This design was run with modified .lib files in place of the original ASAP7 PDK's. Gate delays, capacitances and power were changed (see the excerpt below), so these are not the results of the original ASAP7. The PDK's .lef, .gds and wire RC files are unchanged.

$ cat src/rtl/rf_scoreboard_if.sv
// rtl/rf_scoreboard_if.sv - port bundle for the register file / busy scoreboard
// Purpose: groups the decode read ports, writeback, issue and flush signals of
//   rf_scoreboard so the datapath can be connected as one bus.
// Signals:
//   raddr_i      NRD*AW    read addresses, port k at [k*AW +: AW]
//   rdata_o      NRD*XLEN  read data, port k at [k*XLEN +: XLEN]
//   rbusy_o      NRD       pending-producer flag per read port
//   wen_i/waddr_i/wdata_i  writeback
//   alloc_i/alloc_addr_i   issue-time destination allocation
//   flush_i      clears every busy bit
//   busy_vec_o   NREGS     registered busy bits
// Modports: master drives the requests, slave is the register file.
interface rf_scoreboard_if #(
  parameter int XLEN  = 32,
  parameter int NREGS = 32,
  parameter int NRD   = 2
);
  localparam int AW = $clog2(NREGS);

  logic [NRD*AW-1:0]   raddr_i;
  logic [NRD*XLEN-1:0] rdata_o;
  logic [NRD-1:0]      rbusy_o;
  logic                wen_i;
  logic [AW-1:0]       waddr_i;
  logic [XLEN-1:0]     wdata_i;
  logic                alloc_i;
  logic [AW-1:0]       alloc_addr_i;
  logic                flush_i;
  logic [NREGS-1:0]    busy_vec_o;

  modport master (
    output raddr_i, wen_i, waddr_i, wdata_i, alloc_i, alloc_addr_i, flush_i,
    input  rdata_o, rbusy_o, busy_vec_o
  );

  modport slave (
    input  raddr_i, wen_i, waddr_i, wdata_i, alloc_i, alloc_addr_i, flush_i,
    output rdata_o, rbusy_o, busy_vec_o
  );
endinterface

$ cat src/rtl/rf_scoreboard.sv
// rtl/rf_scoreboard.sv - parametrised register file with per-register busy scoreboard
// Purpose: integer register file for the decode/writeback boundary. Register 0
//   is hardwired to zero, reads are combinational with same-cycle writeback
//   bypass, and each register carries a busy bit set at issue, cleared at
//   writeback and cleared wholesale by a flush.
// Ports:
//   clk_i     rising-edge clock
//   reset_ni  asynchronous active-low reset (clears registers and busy bits)
//   bus       rf_scoreboard_if slave: read ports, writeback, alloc, flush,
//             busy vector
module rf_scoreboard #(
  parameter int XLEN  = 32,
  parameter int NREGS = 32,
  parameter int NRD   = 2
) (
  input logic          clk_i,
  input logic          reset_ni,
  rf_scoreboard_if.slave bus
);
  localparam int AW = $clog2(NREGS);

  logic [XLEN-1:0]  regs_q [NREGS];
  logic [NREGS-1:0] busy_q;
  logic [NREGS-1:0] busy_d;
  logic             wen_eff;
  logic             wr_en;

  // Inputs are ignored while reset is held, which also keeps the read bypass
  // from leaking wdata_i onto rdata_o during reset.
  assign wen_eff = bus.wen_i & reset_ni;
  assign wr_en   = wen_eff && (bus.waddr_i != '0);

  // Register 0 is never written, so it keeps its reset value of zero.
  always_ff @(posedge clk_i or negedge reset_ni) begin
    if (!reset_ni) begin
      for (int i = 0; i < NREGS; i++) begin
        regs_q[i] <= '0;
      end
    end else if (wr_en) begin
      regs_q[bus.waddr_i] <= bus.wdata_i;
    end
  end

  // Priority per register: flush, then a new producer, then writeback.
  always_comb begin
    busy_d = busy_q;
    for (int r = 1; r < NREGS; r++) begin
      if (bus.flush_i) begin
        busy_d[r] = 1'b0;
      end else if (bus.alloc_i && (bus.alloc_addr_i == AW'(r))) begin
        busy_d[r] = 1'b1;
      end else if (bus.wen_i && (bus.waddr_i == AW'(r))) begin
        busy_d[r] = 1'b0;
      end
    end
    busy_d[0] = 1'b0;
  end

  always_ff @(posedge clk_i or negedge reset_ni) begin
    if (!reset_ni) begin
      busy_q <= '0;
    end else begin
      busy_q <= busy_d;
    end
  end

  assign bus.busy_vec_o = busy_q;

  for (genvar k = 0; k < NRD; k++) begin : g_rd
    logic [AW-1:0] ra;
    logic          hit;

    assign ra  = bus.raddr_i[k*AW +: AW];
    // A same-cycle writeback to the read address forwards its data and
    // retires the producer as far as this reader is concerned.
    assign hit = wen_eff && (bus.waddr_i == ra);

    assign bus.rdata_o[k*XLEN +: XLEN] = (ra == '0) ? '0 :
                                         hit        ? bus.wdata_i :
                                                      regs_q[ra];
    assign bus.rbusy_o[k] = (ra != '0) && !hit && busy_q[ra];
  end
endmodule

$ cat src/flat_wrapper.sv
// flat-port wrapper written by rule: the top's interface ports become plain ports
module rf_scoreboard_flat 
#(
  parameter int XLEN  = 32,
  parameter int NREGS = 32,
  parameter int NRD   = 2
)
  (clk_i, reset_ni, bus_raddr_i, bus_wen_i, bus_waddr_i, bus_wdata_i, bus_alloc_i, bus_alloc_addr_i, bus_flush_i, bus_rdata_o, bus_rbusy_o, bus_busy_vec_o);
  rf_scoreboard_if #(.XLEN(XLEN), .NREGS(NREGS), .NRD(NRD)) bus_i ();
  input logic clk_i;
  input logic reset_ni;
  input wire logic [$bits(bus_i.raddr_i)-1:0] bus_raddr_i;
  input wire logic [$bits(bus_i.wen_i)-1:0] bus_wen_i;
  input wire logic [$bits(bus_i.waddr_i)-1:0] bus_waddr_i;
  input wire logic [$bits(bus_i.wdata_i)-1:0] bus_wdata_i;
  input wire logic [$bits(bus_i.alloc_i)-1:0] bus_alloc_i;
  input wire logic [$bits(bus_i.alloc_addr_i)-1:0] bus_alloc_addr_i;
  input wire logic [$bits(bus_i.flush_i)-1:0] bus_flush_i;
  output wire logic [$bits(bus_i.rdata_o)-1:0] bus_rdata_o;
  output wire logic [$bits(bus_i.rbusy_o)-1:0] bus_rbusy_o;
  output wire logic [$bits(bus_i.busy_vec_o)-1:0] bus_busy_vec_o;
  assign bus_i.raddr_i = bus_raddr_i;
  assign bus_i.wen_i = bus_wen_i;
  assign bus_i.waddr_i = bus_waddr_i;
  assign bus_i.wdata_i = bus_wdata_i;
  assign bus_i.alloc_i = bus_alloc_i;
  assign bus_i.alloc_addr_i = bus_alloc_addr_i;
  assign bus_i.flush_i = bus_flush_i;
  assign bus_rdata_o = bus_i.rdata_o;
  assign bus_rbusy_o = bus_i.rbusy_o;
  assign bus_busy_vec_o = bus_i.busy_vec_o;
  rf_scoreboard #(.XLEN(XLEN), .NREGS(NREGS), .NRD(NRD)) u_core (.clk_i(clk_i), .reset_ni(reset_ni), .bus(bus_i));
endmodule
$ cat config.mk
export PLATFORM = asap7
export DESIGN_NAME = rf_scoreboard_flat
export DESIGN_NICKNAME = d
export VERILOG_FILES = /design/src/rtl/rf_scoreboard_if.sv /design/src/rtl/rf_scoreboard.sv /design/src/flat_wrapper.sv
export SDC_FILE = /design/constraint.sdc
export NUM_CORES = 2
export LEC_CHECK = 0
export BC_NLDM_LIB_FILES = /design/modified/asap7sc7p5t_AO_RVT_FF_nldm_211120.lib /design/modified/asap7sc7p5t_INVBUF_RVT_FF_nldm_220122.lib /design/modified/asap7sc7p5t_OA_RVT_FF_nldm_211120.lib /design/modified/asap7sc7p5t_SIMPLE_RVT_FF_nldm_211120.lib /design/modified/asap7sc7p5t_SEQ_RVT_FF_nldm_220123.lib
export BUFFER_PORTS_ARGS = -buffer_cell BUFx4_ASAP7_75t_R
export CORE_MARGIN = 1.5
export CORE_UTILIZATION = 50
export CORNER = BC
export DETAILED_ROUTE_END_ITERATION = 7
export PLACE_DENSITY = 0.78
export SYNTH_ARGS = -nofsm -noshare
export SYNTH_HDL_FRONTEND = slang
export SYNTH_SLANG_ARGS = --single-unit
$ cat constraint.sdc
# times in ps, capacitances in fF
create_clock -name clk_i -period 1060 [get_ports clk_i]
set_clock_uncertainty 5 [all_clocks]
set_input_delay 106 -clock clk_i [delete_from_list [all_inputs] [get_ports clk_i]]
set_output_delay 106 -clock clk_i [all_outputs]
set_load 1 [all_outputs]
$ cat asap7_excerpts/config.mk
# From asap7/config.mk (excerpt)
# The design's config.mk overrides what is set with ?=.
export DONT_USE_CELLS          = *x1p*_ASAP7* *xp*_ASAP7*
export DONT_USE_CELLS          += SDF* ICG*
export IO_PLACER_H             ?= M4
export IO_PLACER_V             ?= M5
export MIN_ROUTING_LAYER       ?= M2
export MIN_CLK_ROUTING_LAYER   ?= M4
export MAX_ROUTING_LAYER       ?= M7
$ cat asap7_excerpts/tech.lef
# From asap7/lef/asap7_tech_1x_201209.lef (excerpt)
LAYER M2
  TYPE ROUTING ;
  DIRECTION HORIZONTAL ;
  WIDTH 0.018 ;
  PITCH 0.045 0.036 ;
END M2
LAYER M3
  TYPE ROUTING ;
  DIRECTION VERTICAL ;
  PITCH 0.036 ;
  WIDTH 0.018 ;
END M3
LAYER M4
  TYPE ROUTING ;
  DIRECTION HORIZONTAL ;
  PITCH 0.048 ;
  WIDTH 0.024 ;
END M4
LAYER M5
  TYPE ROUTING ;
  DIRECTION VERTICAL ;
  PITCH 0.048 ;
  WIDTH 0.024 ;
END M5
LAYER M6
  TYPE ROUTING ;
  DIRECTION HORIZONTAL ;
  PITCH 0.064 ;
  WIDTH 0.032 ;
END M6
LAYER M7
  TYPE ROUTING ;
  DIRECTION VERTICAL ;
  PITCH 0.064 ;
  WIDTH 0.032 ;
  TYPE ROUTING ;
  DIRECTION VERTICAL ;
END M7
# From asap7/lef/asap7sc7p5t_28_R_1x_220121a.lef (excerpt)
SITE asap7sc7p5t
  CLASS CORE ;
  SIZE 0.054 BY 0.270 ;
END asap7sc7p5t
$ cat asap7_excerpts/setRC.tcl
# From asap7/setRC.tcl (excerpt)
# Resistance in kohm and capacitance in fF, per um of wire. Final timing uses extracted values instead.
set_layer_rc -layer M2 -resistance 4.62311E-02 -capacitance 1.84542E-01
set_layer_rc -layer M3 -resistance 3.63251E-02 -capacitance 1.53955E-01
set_layer_rc -layer M4 -resistance 2.03083E-02 -capacitance 1.89434E-01
set_layer_rc -layer M5 -resistance 1.93005E-02 -capacitance 1.71593E-01
set_layer_rc -layer M6 -resistance 1.18619E-02 -capacitance 1.76146E-01
set_layer_rc -layer M7 -resistance 1.25311E-02 -capacitance 1.47030E-01
set_wire_rc -signal -resistance 3.23151E-02 -capacitance 1.73323E-01
set_wire_rc -clock -resistance 5.13971E-02 -capacitance 1.44549E-01
$ cat asap7_excerpts/modified/cells.lib
/* Modified .lib (not the original ASAP7 values) */
/* An excerpt, not the whole library; the values are the modified ones that the flow read. Cells:
   for some kinds of gate, the type with the most instances after synthesis. It also covers part of
   the worst setup path after layout. Some of that path's arcs have their delay table, with only the
   index points near the path's slews and loads. Of an arc's conditions, only those that set its
   delay on the path are kept. The other tables are samples, cut to their first index points. Units
   and nominal conditions, the same in each file, are given once. Everything else is left out. */
/* /design/modified/asap7sc7p5t_AO_RVT_FF_nldm_211120.lib (modified) */
library (asap7sc7p5t_AO_RVT_FF_nldm_211120) {
  delay_model : table_lookup;
  capacitive_load_unit (1,ff);
  leakage_power_unit : "1pW";
  time_unit : "1ps";
  voltage_unit : "1V";
  nom_voltage : 0.77;
  lu_table_template (delay_template_7x7_x1) {
    variable_1 : input_net_transition;
    variable_2 : total_output_net_capacitance;
  }
  power_lut_template (power_template_7x7_x1) {
    variable_1 : input_transition_time;
    variable_2 : total_output_net_capacitance;
  }
  cell (AO21x1_ASAP7_75t_R) {
    area : 0.08748;
    leakage_power () {
      value : 59.871;
    }
    pin (Y) {
      direction : output;
      function : "(A1 * A2) + (B)";
      max_capacitance : 46.08;
      internal_power () {
        related_pin : "B";
        when : "(!A1 * !A2)";
        rise_power (power_template_7x7_x1) {
          index_1 ("5, 10, 20");
          index_2 ("0.72, 1.44, 2.88");
          values ( \
            "0.143247, 0.149986, 0.155831", \
            "0.136369, 0.141915, 0.147964", \
            "0.132342, 0.137369, 0.143757" \
          );
        }
      }
    }
    pin (A1) {
      direction : input;
      capacitance : 0.682009;
      rise_capacitance : 0.682009;
      fall_capacitance : 0.672757;
    }
    pin (A2) {
      direction : input;
      capacitance : 0.69759;
      rise_capacitance : 0.69759;
      fall_capacitance : 0.697401;
    }
    pin (B) {
      direction : input;
      capacitance : 0.697909;
      rise_capacitance : 0.6895;
      fall_capacitance : 0.697909;
    }
  }
  cell (AO222x2_ASAP7_75t_R) {
    area : 0.17496;
    pin (Y) {
      direction : output;
      function : "(A1 * A2) + (B1 * B2) + (C1 * C2)";
      max_capacitance : 92.16;
      timing () {
        related_pin : "B2";
        timing_sense : positive_unate;
        timing_type : combinational;
        when : "(A1 * !A2 * B1 * C1 * !C2)";
        cell_fall (delay_template_7x7_x1) {
          index_1 ("80, 160");
          index_2 ("1.44, 2.88, 5.76");
          values ( \
            "78.9399, 84.5727, 93.1839", \
            "99.1364, 105.014, 114.194" \
          );
        }
      }
    }
    pin (A1) {
      direction : input;
      capacitance : 0.67321;
      rise_capacitance : 0.664689;
      fall_capacitance : 0.67321;
    }
    pin (A2) {
      direction : input;
      capacitance : 0.635663;
      rise_capacitance : 0.635663;
      fall_capacitance : 0.635504;
    }
    pin (B1) {
      direction : input;
      capacitance : 0.66899;
      rise_capacitance : 0.661203;
      fall_capacitance : 0.66899;
    }
    pin (B2) {
      direction : input;
      capacitance : 0.617937;
      rise_capacitance : 0.617937;
      fall_capacitance : 0.616957;
    }
    pin (C1) {
      direction : input;
      capacitance : 0.717599;
      rise_capacitance : 0.717599;
      fall_capacitance : 0.717485;
    }
    pin (C2) {
      direction : input;
      capacitance : 0.670288;
      rise_capacitance : 0.670288;
      fall_capacitance : 0.662397;
    }
  }
}
/* /design/modified/asap7sc7p5t_INVBUF_RVT_FF_nldm_220122.lib (modified) */
library (asap7sc7p5t_INVBUF_RVT_FF_nldm_211120) {
  lu_table_template (delay_template_7x7_x1) {
    variable_1 : input_net_transition;
    variable_2 : total_output_net_capacitance;
  }
  cell (BUFx2_ASAP7_75t_R) {
    area : 0.0729;
    leakage_power () {
      value : 32.1821;
    }
    pin (Y) {
      direction : output;
      function : "A";
      max_capacitance : 92.16;
    }
    pin (A) {
      direction : input;
      capacitance : 0.750155;
      rise_capacitance : 0.750155;
      fall_capacitance : 0.749718;
    }
  }
  cell (BUFx3_ASAP7_75t_R) {
    area : 0.08748;
    pin (Y) {
      direction : output;
      function : "A";
      max_capacitance : 92.16;
      timing () {
        related_pin : "A";
        timing_sense : positive_unate;
        timing_type : combinational;
        cell_fall (delay_template_7x7_x1) {
          index_1 ("80, 160, 320");
          index_2 ("23.04, 46.08");
          values ( \
            "77.5716, 107.167", \
            "93.5491, 122.941", \
            "117.176, 146.615" \
          );
        }
      }
    }
    pin (A) {
      direction : input;
      capacitance : 0.901567;
      rise_capacitance : 0.901376;
      fall_capacitance : 0.901567;
    }
  }
  cell (INVx1_ASAP7_75t_R) {
    area : 0.04374;
    leakage_power () {
      value : 14.3511;
    }
    pin (Y) {
      direction : output;
      function : "!A";
      max_capacitance : 46.08;
      timing () {
        related_pin : "A";
        timing_sense : negative_unate;
        timing_type : combinational;
        cell_fall (delay_template_7x7_x1) {
          index_1 ("160, 320");
          index_2 ("23.04, 46.08");
          values ( \
            "109.884, 167.28", \
            "143.976, 217.795" \
          );
        }
      }
    }
    pin (A) {
      direction : input;
      capacitance : 0.683716;
      rise_capacitance : 0.683678;
      fall_capacitance : 0.683716;
    }
  }
}
/* /design/modified/asap7sc7p5t_OA_RVT_FF_nldm_211120.lib (modified) */
library (asap7sc7p5t_OA_RVT_FF_nldm_211120) {
  lu_table_template (delay_template_7x7_x1) {
    variable_1 : input_net_transition;
    variable_2 : total_output_net_capacitance;
  }
  cell (OA211x2_ASAP7_75t_R) {
    area : 0.11664;
    leakage_power () {
      value : 52.7376;
    }
    pin (Y) {
      direction : output;
      function : "(A1 * B * C) + (A2 * B * C)";
      max_capacitance : 92.16;
    }
    pin (A1) {
      direction : input;
      capacitance : 0.524931;
      rise_capacitance : 0.52054;
      fall_capacitance : 0.524931;
    }
    pin (A2) {
      direction : input;
      capacitance : 0.553306;
      rise_capacitance : 0.552965;
      fall_capacitance : 0.553306;
    }
    pin (B) {
      direction : input;
      capacitance : 0.423906;
      rise_capacitance : 0.423906;
      fall_capacitance : 0.417382;
    }
    pin (C) {
      direction : input;
      capacitance : 0.433843;
      rise_capacitance : 0.433843;
      fall_capacitance : 0.425968;
    }
  }
  cell (OA21x2_ASAP7_75t_R) {
    area : 0.10206;
    pin (Y) {
      direction : output;
      function : "(A1 * B) + (A2 * B)";
      max_capacitance : 92.16;
      timing () {
        related_pin : "A2";
        timing_sense : positive_unate;
        timing_type : combinational;
        cell_rise (delay_template_7x7_x1) {
          index_1 ("20, 40");
          index_2 ("5.76, 11.52");
          values ( \
            "25.4327, 33.1402", \
            "29.1811, 37.0148" \
          );
        }
      }
    }
    pin (A1) {
      direction : input;
      capacitance : 0.599806;
      rise_capacitance : 0.591816;
      fall_capacitance : 0.599806;
    }
    pin (A2) {
      direction : input;
      capacitance : 0.629035;
      rise_capacitance : 0.629035;
      fall_capacitance : 0.628968;
    }
    pin (B) {
      direction : input;
      capacitance : 0.617231;
      rise_capacitance : 0.617231;
      fall_capacitance : 0.610374;
    }
  }
}
/* /design/modified/asap7sc7p5t_SIMPLE_RVT_FF_nldm_211120.lib (modified) */
library (asap7sc7p5t_SIMPLE_RVT_FF_nldm_250407) {
  lu_table_template (delay_template_7x7) {
    variable_1 : input_net_transition;
    variable_2 : total_output_net_capacitance;
  }
  power_lut_template (power_template_7x7) {
    variable_1 : input_transition_time;
    variable_2 : total_output_net_capacitance;
  }
  cell (AND2x2_ASAP7_75t_R) {
    area : 0.08748;
    cell_leakage_power : 56.6615;
    leakage_power () {
      value : 56.6615;
    }
    pin (Y) {
      direction : output;
      function : "(A * B)";
      max_capacitance : 92.16;
      timing () {
        related_pin : "B";
        timing_sense : positive_unate;
        timing_type : combinational;
        cell_fall (delay_template_7x7) {
          index_1 ("160, 320");
          index_2 ("11.52, 23.04");
          values ( \
            "100.743, 125.771", \
            "129.725, 155.115" \
          );
        }
      }
    }
    pin (A) {
      direction : input;
      capacitance : 0.695598;
      rise_capacitance : 0.695598;
      fall_capacitance : 0.68171;
    }
    pin (B) {
      direction : input;
      capacitance : 0.709724;
      rise_capacitance : 0.708651;
      fall_capacitance : 0.709724;
    }
  }
  cell (NAND2x1_ASAP7_75t_R) {
    area : 0.08748;
    cell_leakage_power : 31.3998;
    leakage_power () {
      value : 31.3998;
    }
    pin (Y) {
      direction : output;
      function : "(!A) + (!B)";
      max_capacitance : 46.08;
      timing () {
        related_pin : "A";
        timing_sense : negative_unate;
        timing_type : combinational;
        cell_rise (delay_template_7x7) {
          index_1 ("5, 10, 20");
          index_2 ("0.72, 1.44, 2.88");
          values ( \
            "8.53043, 10.7329, 15.0142", \
            "10.3334, 12.549, 16.8595", \
            "13.5237, 16.16, 20.6404" \
          );
        }
      }
    }
    pin (A) {
      direction : input;
      capacitance : 1.11135;
      rise_capacitance : 1.11135;
      fall_capacitance : 1.07667;
    }
    pin (B) {
      direction : input;
      capacitance : 1.11297;
      rise_capacitance : 1.11131;
      fall_capacitance : 1.11297;
    }
  }
  cell (NOR2x1_ASAP7_75t_R) {
    area : 0.08748;
    cell_leakage_power : 25.2301;
    leakage_power () {
      value : 25.2301;
    }
    pin (Y) {
      direction : output;
      function : "(!A * !B)";
      max_capacitance : 46.08;
      timing () {
        related_pin : "A";
        timing_sense : negative_unate;
        timing_type : combinational;
        cell_rise (delay_template_7x7) {
          index_1 ("5, 10");
          index_2 ("0.72, 1.44");
          values ( \
            "7.89409, 10.0919", \
            "9.31204, 11.58" \
          );
        }
      }
      internal_power () {
        related_pin : "B";
        rise_power (power_template_7x7) {
          index_1 ("5, 10, 20");
          index_2 ("0.72, 1.44, 2.88");
          values ( \
            "0.512844, 0.524696, 0.534228", \
            "0.499667, 0.509495, 0.522448", \
            "0.497338, 0.502325, 0.510586" \
          );
        }
      }
    }
    pin (A) {
      direction : input;
      capacitance : 1.32912;
      rise_capacitance : 1.28436;
      fall_capacitance : 1.32912;
    }
    pin (B) {
      direction : input;
      capacitance : 1.34711;
      rise_capacitance : 1.34711;
      fall_capacitance : 1.34472;
    }
  }
  cell (OR3x1_ASAP7_75t_R) {
    area : 0.08748;
    cell_leakage_power : 36.4034;
    leakage_power () {
      value : 36.4034;
    }
    pin (Y) {
      direction : output;
      function : "(A) + (B) + (C)";
      max_capacitance : 46.08;
      timing () {
        related_pin : "A";
        timing_sense : positive_unate;
        timing_type : combinational;
        cell_rise (delay_template_7x7) {
          index_1 ("5, 10, 20");
          index_2 ("0.72, 1.44, 2.88");
          values ( \
            "14.0796, 17.0132, 22.5118", \
            "16.063, 19.0003, 24.5095", \
            "18.7722, 21.7518, 27.3364" \
          );
        }
      }
    }
    pin (A) {
      direction : input;
      capacitance : 0.817119;
      rise_capacitance : 0.817119;
      fall_capacitance : 0.815584;
    }
    pin (B) {
      direction : input;
      capacitance : 0.766484;
      rise_capacitance : 0.751825;
      fall_capacitance : 0.766484;
    }
    pin (C) {
      direction : input;
      capacitance : 0.807835;
      rise_capacitance : 0.791454;
      fall_capacitance : 0.807835;
    }
  }
  cell (TIEHIx1_ASAP7_75t_R) {
    area : 0.04374;
    cell_leakage_power : 0.544853;
    leakage_power () {
      value : 0.544853;
    }
    pin (H) {
      direction : output;
      function : "1";
    }
  }
  cell (XOR2x2_ASAP7_75t_R) {
    area : 0.16038;
    cell_leakage_power : 70.974;
    leakage_power () {
      value : 70.974;
    }
    pin (Y) {
      direction : output;
      function : "(A * !B) + (!A * B)";
      max_capacitance : 92.16;
      timing () {
        related_pin : "A";
        timing_sense : non_unate;
        timing_type : combinational;
        cell_rise (delay_template_7x7) {
          index_1 ("5, 10, 20");
          index_2 ("1.44, 2.88");
          values ( \
            "36.3799, 40.4514", \
            "38.6908, 42.7688", \
            "42.7098, 46.7912" \
          );
        }
      }
    }
    pin (A) {
      direction : input;
      capacitance : 1.35432;
      rise_capacitance : 1.24946;
      fall_capacitance : 1.35432;
    }
    pin (B) {
      direction : input;
      capacitance : 1.47117;
      rise_capacitance : 1.47117;
      fall_capacitance : 1.46227;
    }
  }
}
/* /design/modified/asap7sc7p5t_SEQ_RVT_FF_nldm_220123.lib (modified) */
library (asap7sc7p5t_SEQ_RVT_FF_nldm_220123) {
  lu_table_template (delay_template_7x7) {
    variable_1 : input_net_transition;
    variable_2 : total_output_net_capacitance;
  }
  power_lut_template (passive_power_template_7x1) {
    variable_1 : input_transition_time;
  }
  cell (DFFASRHQNx1_ASAP7_75t_R) {
    area : 0.37908;
    leakage_power () {
      value : 144.91;
    }
    pin (QN) {
      direction : output;
      function : "IQN";
      max_capacitance : 46.08;
      timing () {
        related_pin : "CLK";
        timing_sense : non_unate;
        timing_type : rising_edge;
        cell_rise (delay_template_7x7) {
          index_1 ("5, 10, 20");
          index_2 ("0.72, 1.44");
          values ( \
            "52.0909, 57.0709", \
            "54.2272, 59.2214", \
            "58.0452, 63.04" \
          );
        }
      }
    }
    pin (CLK) {
      direction : input;
      capacitance : 0.689318;
      rise_capacitance : 0.689318;
      fall_capacitance : 0.689052;
      internal_power () {
        when : "(!D * !RESETN * !SETN * !QN)";
        rise_power (passive_power_template_7x1) {
          index_1 ("5, 10, 20");
          values ( \
            "0.30774, 0.303287, 0.298974" \
          );
        }
      }
    }
    pin (D) {
      direction : input;
      capacitance : 0.854098;
      rise_capacitance : 0.854098;
      fall_capacitance : 0.8501;
    }
    pin (RESETN) {
      direction : input;
      capacitance : 1.09999;
      rise_capacitance : 1.09999;
      fall_capacitance : 1.09642;
    }
    pin (SETN) {
      direction : input;
      capacitance : 1.59531;
      rise_capacitance : 1.59209;
      fall_capacitance : 1.59531;
    }
    ff (IQN,IQNN) {
      clear : "!SETN";
      clocked_on : "CLK";
      next_state : "!D";
      preset : "!RESETN";
    }
  }
}
# results with the modified .lib
Word level (Yosys, flattened, before mapping)
Index checks and enable logic that the tools add are counted.
{ "totals": {"regBits": 1055, "inputBits": 57, "out_inout_bits": 98, "wordCells": 355} }
{ "op_classes": {"order_cmp": 6, "eq_ne": 64, "mux": 110, "n_bitwise": 4, "reduce_logical": 108} }
{ "op_table": {"columns": ["cell", "n"], "rows": [
  ["bitwise mux 1024 bit", 1],
  ["binary-select mux 32 bit (select 5 bit)", 2],
  ["two-way mux 32 bit", 9],
  ["demux 32 bit (select 5 bit)", 1],
  ["== test 5 bit (second input constant)", 32],
  ["two-way mux 1 bit", 95],
  ["nonzero test 3 bit", 31],
  ["== test 5 x 4 -> 1 bit (second input constant)", 16],
  ["logical AND 1 bit", 70],
  ["== test 5 x 3 -> 1 bit (second input constant)", 8],
  ["== test 5 x 2 -> 1 bit (second input constant)", 4],
  ["greater-or-equal comparator 6 bit (second input constant)", 3],
  ["inverter 5 -> 6 bit", 3],
  ["nonzero test 5 bit", 3],
  ["< comparator 5 x 6 -> 1 bit (second input constant)", 2],
  ["binary-select mux 1 bit (select 5 bit)", 2],
  ["== test 5 x 1 -> 1 bit (second input constant)", 2],
  ["== test 5 bit", 2],
  ["logical NOT 5 bit", 2],
  ["< comparator 6 x 1 -> 1 bit (second input constant)", 1],
  ["logical NOT 1 bit", 2],
  ["bitwise AND 1 bit", 1]
]} }

Depth between registers and ports, before layout
{ "logic_depth": {"word_depth": 6, "mapped_depth": 10, "ltp_nobuf": 6} }

Worst setup path after synthesis
Ideal clock, no wire load.
{ "synth_timing": {"path_type": "in2out", "start": "input bus_raddr_i[6]", "end": "output bus_rdata_o[49]", "arrival_ps": 415.8, "required_time_ps": 949.0, "path_slack_ps": 533.2, "cell_stages": 8, "n_path_buf": 4, "cell_sequence": "BUFx3 -> BUFx2 -> AO222x2 -> OR4x1 -> BUFx2 -> BUFx2 -> OA21x2 -> OA21x2"} }
{ "synth_via": {"elab_chain_len": 6, "word_cells_on_any_way": 9, "cone_classes": "1 x eq/ne; 5 x mux; 1 x bitwise; 2 x reduce/logical"} }
{ "synth_rtl": {"columns": ["element", "line", "rtl"], "rows": [
  ["from (decl)", "flat_wrapper.sv:12", "input wire logic [$bits(bus_i.raddr_i)-1:0] bus_raddr_i;"],
  ["inverter 5 -> 6 bit (implied by the code)", "rf_scoreboard.sv:80", "regs_q[ra];"],
  ["binary-select mux 32 bit (select 5 bit)", "rf_scoreboard.sv:80", null],
  ["two-way mux 32 bit (implied by the code) (2 in series)", "rf_scoreboard.sv:80", null],
  ["two-way mux 32 bit", "rf_scoreboard.sv:79", "hit ? bus.wdata_i :"],
  ["two-way mux 32 bit (*)", "rf_scoreboard.sv:78", "assign bus.rdata_o[k*XLEN +: XLEN] = (ra == '0) ? '0 :"],
  ["to (decl)", "flat_wrapper.sv:19", "output wire logic [$bits(bus_i.rdata_o)-1:0] bus_rdata_o;"]
]} }
Mark *: on every way between the ends. The rest lies on a longest branch, timed or not. The select of a mux whose other input is x is not followed.

Worst setup path in the final report
{ "layout_timing": {"start": "input bus_raddr_i[2]", "end": "output bus_rdata_o[14]"} }
Same word-level chain as after synthesis.

Cells and area after synthesis, for the excerpt's cell types
{ "synth_cells_by_type": {"columns": ["cell", "n", "total_area_um2"], "rows": [
  ["AO21x1", 1275, 111.537],
  ["NOR2x1", 1064, 93.079],
  ["DFFASRHQNx1", 1023, 387.799],
  ["NAND2x1", 678, 59.311],
  ["OA211x2", 652, 76.049],
  ["INVx1", 599, 26.200],
  ["BUFx2", 581, 42.355],
  ["AND2x2", 266, 23.270],
  ["OA21x2", 196, 20.004],
  ["OR3x1", 170, 14.872],
  ["BUFx3", 87, 7.611],
  ["AO222x2", 16, 2.799],
  ["XOR2x2", 3, 0.481],
  ["TIEHIx1", 1, 0.044],
  ["types not in the excerpt (29)", 657, 83.762],
  ["total", 7268, 949.173]
]} }

Cell delays on the worst setup path of the routed design
Extracted parasitics: loads include the wires, and delays are computed at the effective capacitance, not at the whole load.
{ "layout_launch": {"path_type": "in2out", "input_arrival_ps": 106.0} }
{ "layout_path_arcs": {"columns": ["cell", "arc", "edges", "input_wire_delay_ps", "in_slew_ps", "output_load_fF", "cell_delay_ps"], "rows": [
  ["BUFx4", "A->Y", "rise->rise", 0.1, 0.2, 66.85, 65.1],
  ["INVx1", "A->Y", "rise->fall", 55.8, 255.5, 25.72, 136.2],
  ["AND2x2", "B->Y", "fall->fall", 1.3, 191.0, 15.53, 112.6],
  ["BUFx3", "A->Y", "fall->fall", 7.0, 89.5, 42.82, 90.9],
  ["AO222x2", "B2->Y", "fall->fall", 26.4, 159.2, 1.18, 97.9],
  ["AOI211x1", "B->Y", "fall->rise", 0.1, 22.2, 0.85, 22.6],
  ["AO221x1", "C->Y", "rise->rise", 0.1, 61.2, 1.35, 45.6],
  ["OA21x2", "A2->Y", "rise->rise", 0.2, 26.3, 5.84, 25.1],
  ["BUFx4", "A->Y", "rise->rise", 4.2, 27.9, 1.37, 38.4]
]} }
{ "layout_capture": {"arrival_ps": 835.5, "required_time_ps": 949.0, "path_slack_ps": 113.5} }

# results with the modified .lib
==> summary.txt <==
Drt
  • Drt total wl: approximately 30 mm
  • WL per Instance: 3.61 um
  • Initial DRC Count: about 2.9k
  • Iteration count of the initial detailed-routing pass: 5
  • Via count: between 70k and 80k
  • Number of routed nets with antenna violations: 0
  • Vias per inst: slightly above 9
  • DRC Markers: 0

Global route
  • M4 usage: under 10%
  • GRT M3 Usage: about 32%
  • GRT Overall Usage: around 16%
  • M2 global-route usage: roughly 35%
  • Largest net degree at the start of global routing: 94
  • Remaining Overflow, GRT: 0
  • First-pass GRT wire length: 42.2 mm
  • Layer with the highest usage: M2
  • Vias in the first global route: around 64k

Clock tree
  • Clk buf depth: 3
  • Clock sink total: approximately 1.0k
  • Root Buffer Master: BUFx16f
  • Later-pin clock latency in the skew report: ~140 ps
  • CTS tree: built
  • CTS resizes: 0
  • Cts-stage hold buffer count: 5
  • H-Tree Depth: 2
  • Buffer count from post-CTS setup fixing: 0
  • Clock slew at reported path FFs: about 31 ps
  • Total CTS buffers: 50

Cells and area
  • Fraction of layout cells with a size suffix above 1: 21.4%
  • Register area: a little under 400 sq um
  • Final core area utilization: between 50% and 60%
  • Final #Nets: ~8.0k
  • N_diodes: 0
  • Fillers: about 9k
  • Area delta synth->final: 6.07%
  • Footprint of the multi-input gates: around 480 sq um

Logic synthesis
  • Count leader, synth: AO21x1
  • Sequential area share after synthesis: approximately two fifths
  • Yosys warnings: 1
  • Compound-gate portion of the synthesized area: 28.2%
  • Largest area contributor in the netlist: DFFASRHQNx1
  • Synth top area cells: DFFASRHQNx1, AO21x1, NOR2x1
  • Mean Syn Cell Area: 0.131 sq um
  • Main synth FF type: DFFASRHQNx1
  • Post-Synthesis Cell Area: approximately 950 sq um
  • Post-synthesis register bit count: between 1k and 1.5k
  • Post-Syn Instances: a little over 7k
  • Adder-cell share of the synthesized area: 0%
  • Simple-gate portion of the synthesized area: a little over a fifth
  • XOR/XNOR share of the synthesized area: 0.0845%
  • Combinational family with the most area after synthesis: compound AO/OA/AOI/OAI gates
  • Share of the synthesized area in the top cell type: roughly two fifths
  • Post-synth ARST share: 100%
  • Top cells by count, synth: AO21x1, NOR2x1, DFFASRHQNx1
  • Post-synthesis cell type count: between 40 and 50

Status
  • Status: finished with violations
  • Failing checks: max-slew violations

STA
  • Max-slew headroom: -8.35%
  • Hold Fails Final Rpt: 0
  • RSZ-0062 raised after global routing: false
  • Slew of the pin with the lowest slew margin: approximately 350 ps
  • Period utilisation layout: about nine tenths
  • # setup viols final: 0
  • FMAX: approximately 1100 MHz
  • Max-slew violation count: 39
  • Setup_tns: 0 ps
  • Period minus WS final: between 900 and 1000 ps

Critical path
  • WP data required: 949 ps
  • Worst setup EP type: primary output
  • Critical path launch point type: input port
  • CP arrival: 836 ps
  • Crit-path max FO: 42
  • Kind of critical path: in -> out

Power
  • PD cells: 4730 mW/mm^2
  • Power Total: ~4.8 mW
  • LEAKAGE: 310 nW
  • Max rail drop VDD: roughly 3200 uV

Floorplan
  • Area of the die: between 0.002 and 0.0025 sq mm
  • Die height: between 40 and 50 um
  • Core area: about 0.0019 sq mm
  • Starting Density: 50.5%
  • Die Span X: approximately 47 um
  • # IOs: around 160
  • Num rows: 160

Placement
  • Final GP Congestion: between 0.6 and 0.7
  • PortBufs: between 150 and 200
  • Hpwl dp: approximately 18 mm

Worst hold path
  • Hold crit path type: in -> async

Flow run
  • Max-Cap Viols: 0
[flip-flops by register name, summed over array words and instances (netlist names)]
name                   flops
u_core.bus.busy_vec_o     31
u_core.regs_q            992
[per-layer routing]
| layer | vias to the layer above | wire [um] |
|---|---|---|
| M7 | - | 26 |
| M6 | 9 | 26 |
| M5 | 41 | 1290 |
| M4 | 878 | 6470 |
| M3 | 8936 | 14300 |
| M2 | 41300 | 7970 |
| M1 | 25000 | - |
[path summary, 6_finish.rpt]
kind / depth (start not counted) / from / slack, ps / end
max in group asynchronous: 6 / reset_ni / 540 / u_core.regs_q[380]
worst min-delay path: 3 / reset_ni / 15 / u_core.regs_q[411]
min in group clk_i: 4 / bus_alloc_addr_i[2] / 20 / u_core.bus.busy_vec_o[3]
worst max register to register: 3 / u_core.bus.busy_vec_o[23] / 890 / u_core.bus.busy_vec_o[23]
worst min register to register: 2 / u_core.bus.busy_vec_o[16] / 61 / u_core.bus.busy_vec_o[16]
worst max-delay path: 9 / bus_raddr_i[2] / 113 / bus_rdata_o[14]
[logic make-up after synthesis]
family | count (synthesis)
simple gates | 2353
buf+inv | 1320
other cells | 2
xor+xnor | 5
compound gates | 2565
flops | 1023
[final cells by class]
class / instances / area share, %
Tie cell: 1024 / 4.45
Tap cell: 401 / 1.16
Clock buffer: 63 / 2.49
Clock inverter: 29 / 0.266
Sequential cell: 1023 / 38.5
Multi-Input combinational cell: 4923 / 47.5
Inverter: 600 / 2.62
Timing Repair Buffer: 284 / 3.00
[per-stage QoR]
step           std cells  instance area (sq um)  hold WS (ps)  setup slack, ps
6_report            8347                   1010          14.8              113
5_1_grt             8347                   1010          12.0              123
4_1_cts             8347                   1010         0.476              154
3_5_place_dp        8250                    979          59.3              155
3_3_place_gp        8250                    979          57.4              162
2_1_floorplan       8290                    994          56.5              533
[placed cells by master (no fill, tap or decap), types with 43 or more instances in the layout]
cell type / n
AO21x2: 84
AO221x1: 134
TIEHIx1: 1023
OA211x2: 652
DFFASRHQNx1: 1023
NAND2x1: 678
AND2x2: 260
OR3x1: 170
OA21x2: 196
BUFx4: 148
BUFx6f: 43
AND3x1: 77
NOR2x1: 1062
INVx1: 601
AO21x1: 1275
BUFx24: 52
BUFx3: 83
[power breakdown]
part | internal, mW | switching, mW
clock network | 0.687 | 0.677
logic | 0.784 | 0.697
registers | 1.58 | 0.339
total | 3.05 | 1.71
[worst max-delay path, stage by stage]
cell and delay (ps):
BUFx4 65, INVx1 136, AND2x2 113, BUFx3 91, AO222x2 98, AOI211x1 23, AO221x1 46, OA21x2 25
BUFx4 38
Power figures use the tool's default switching activity.
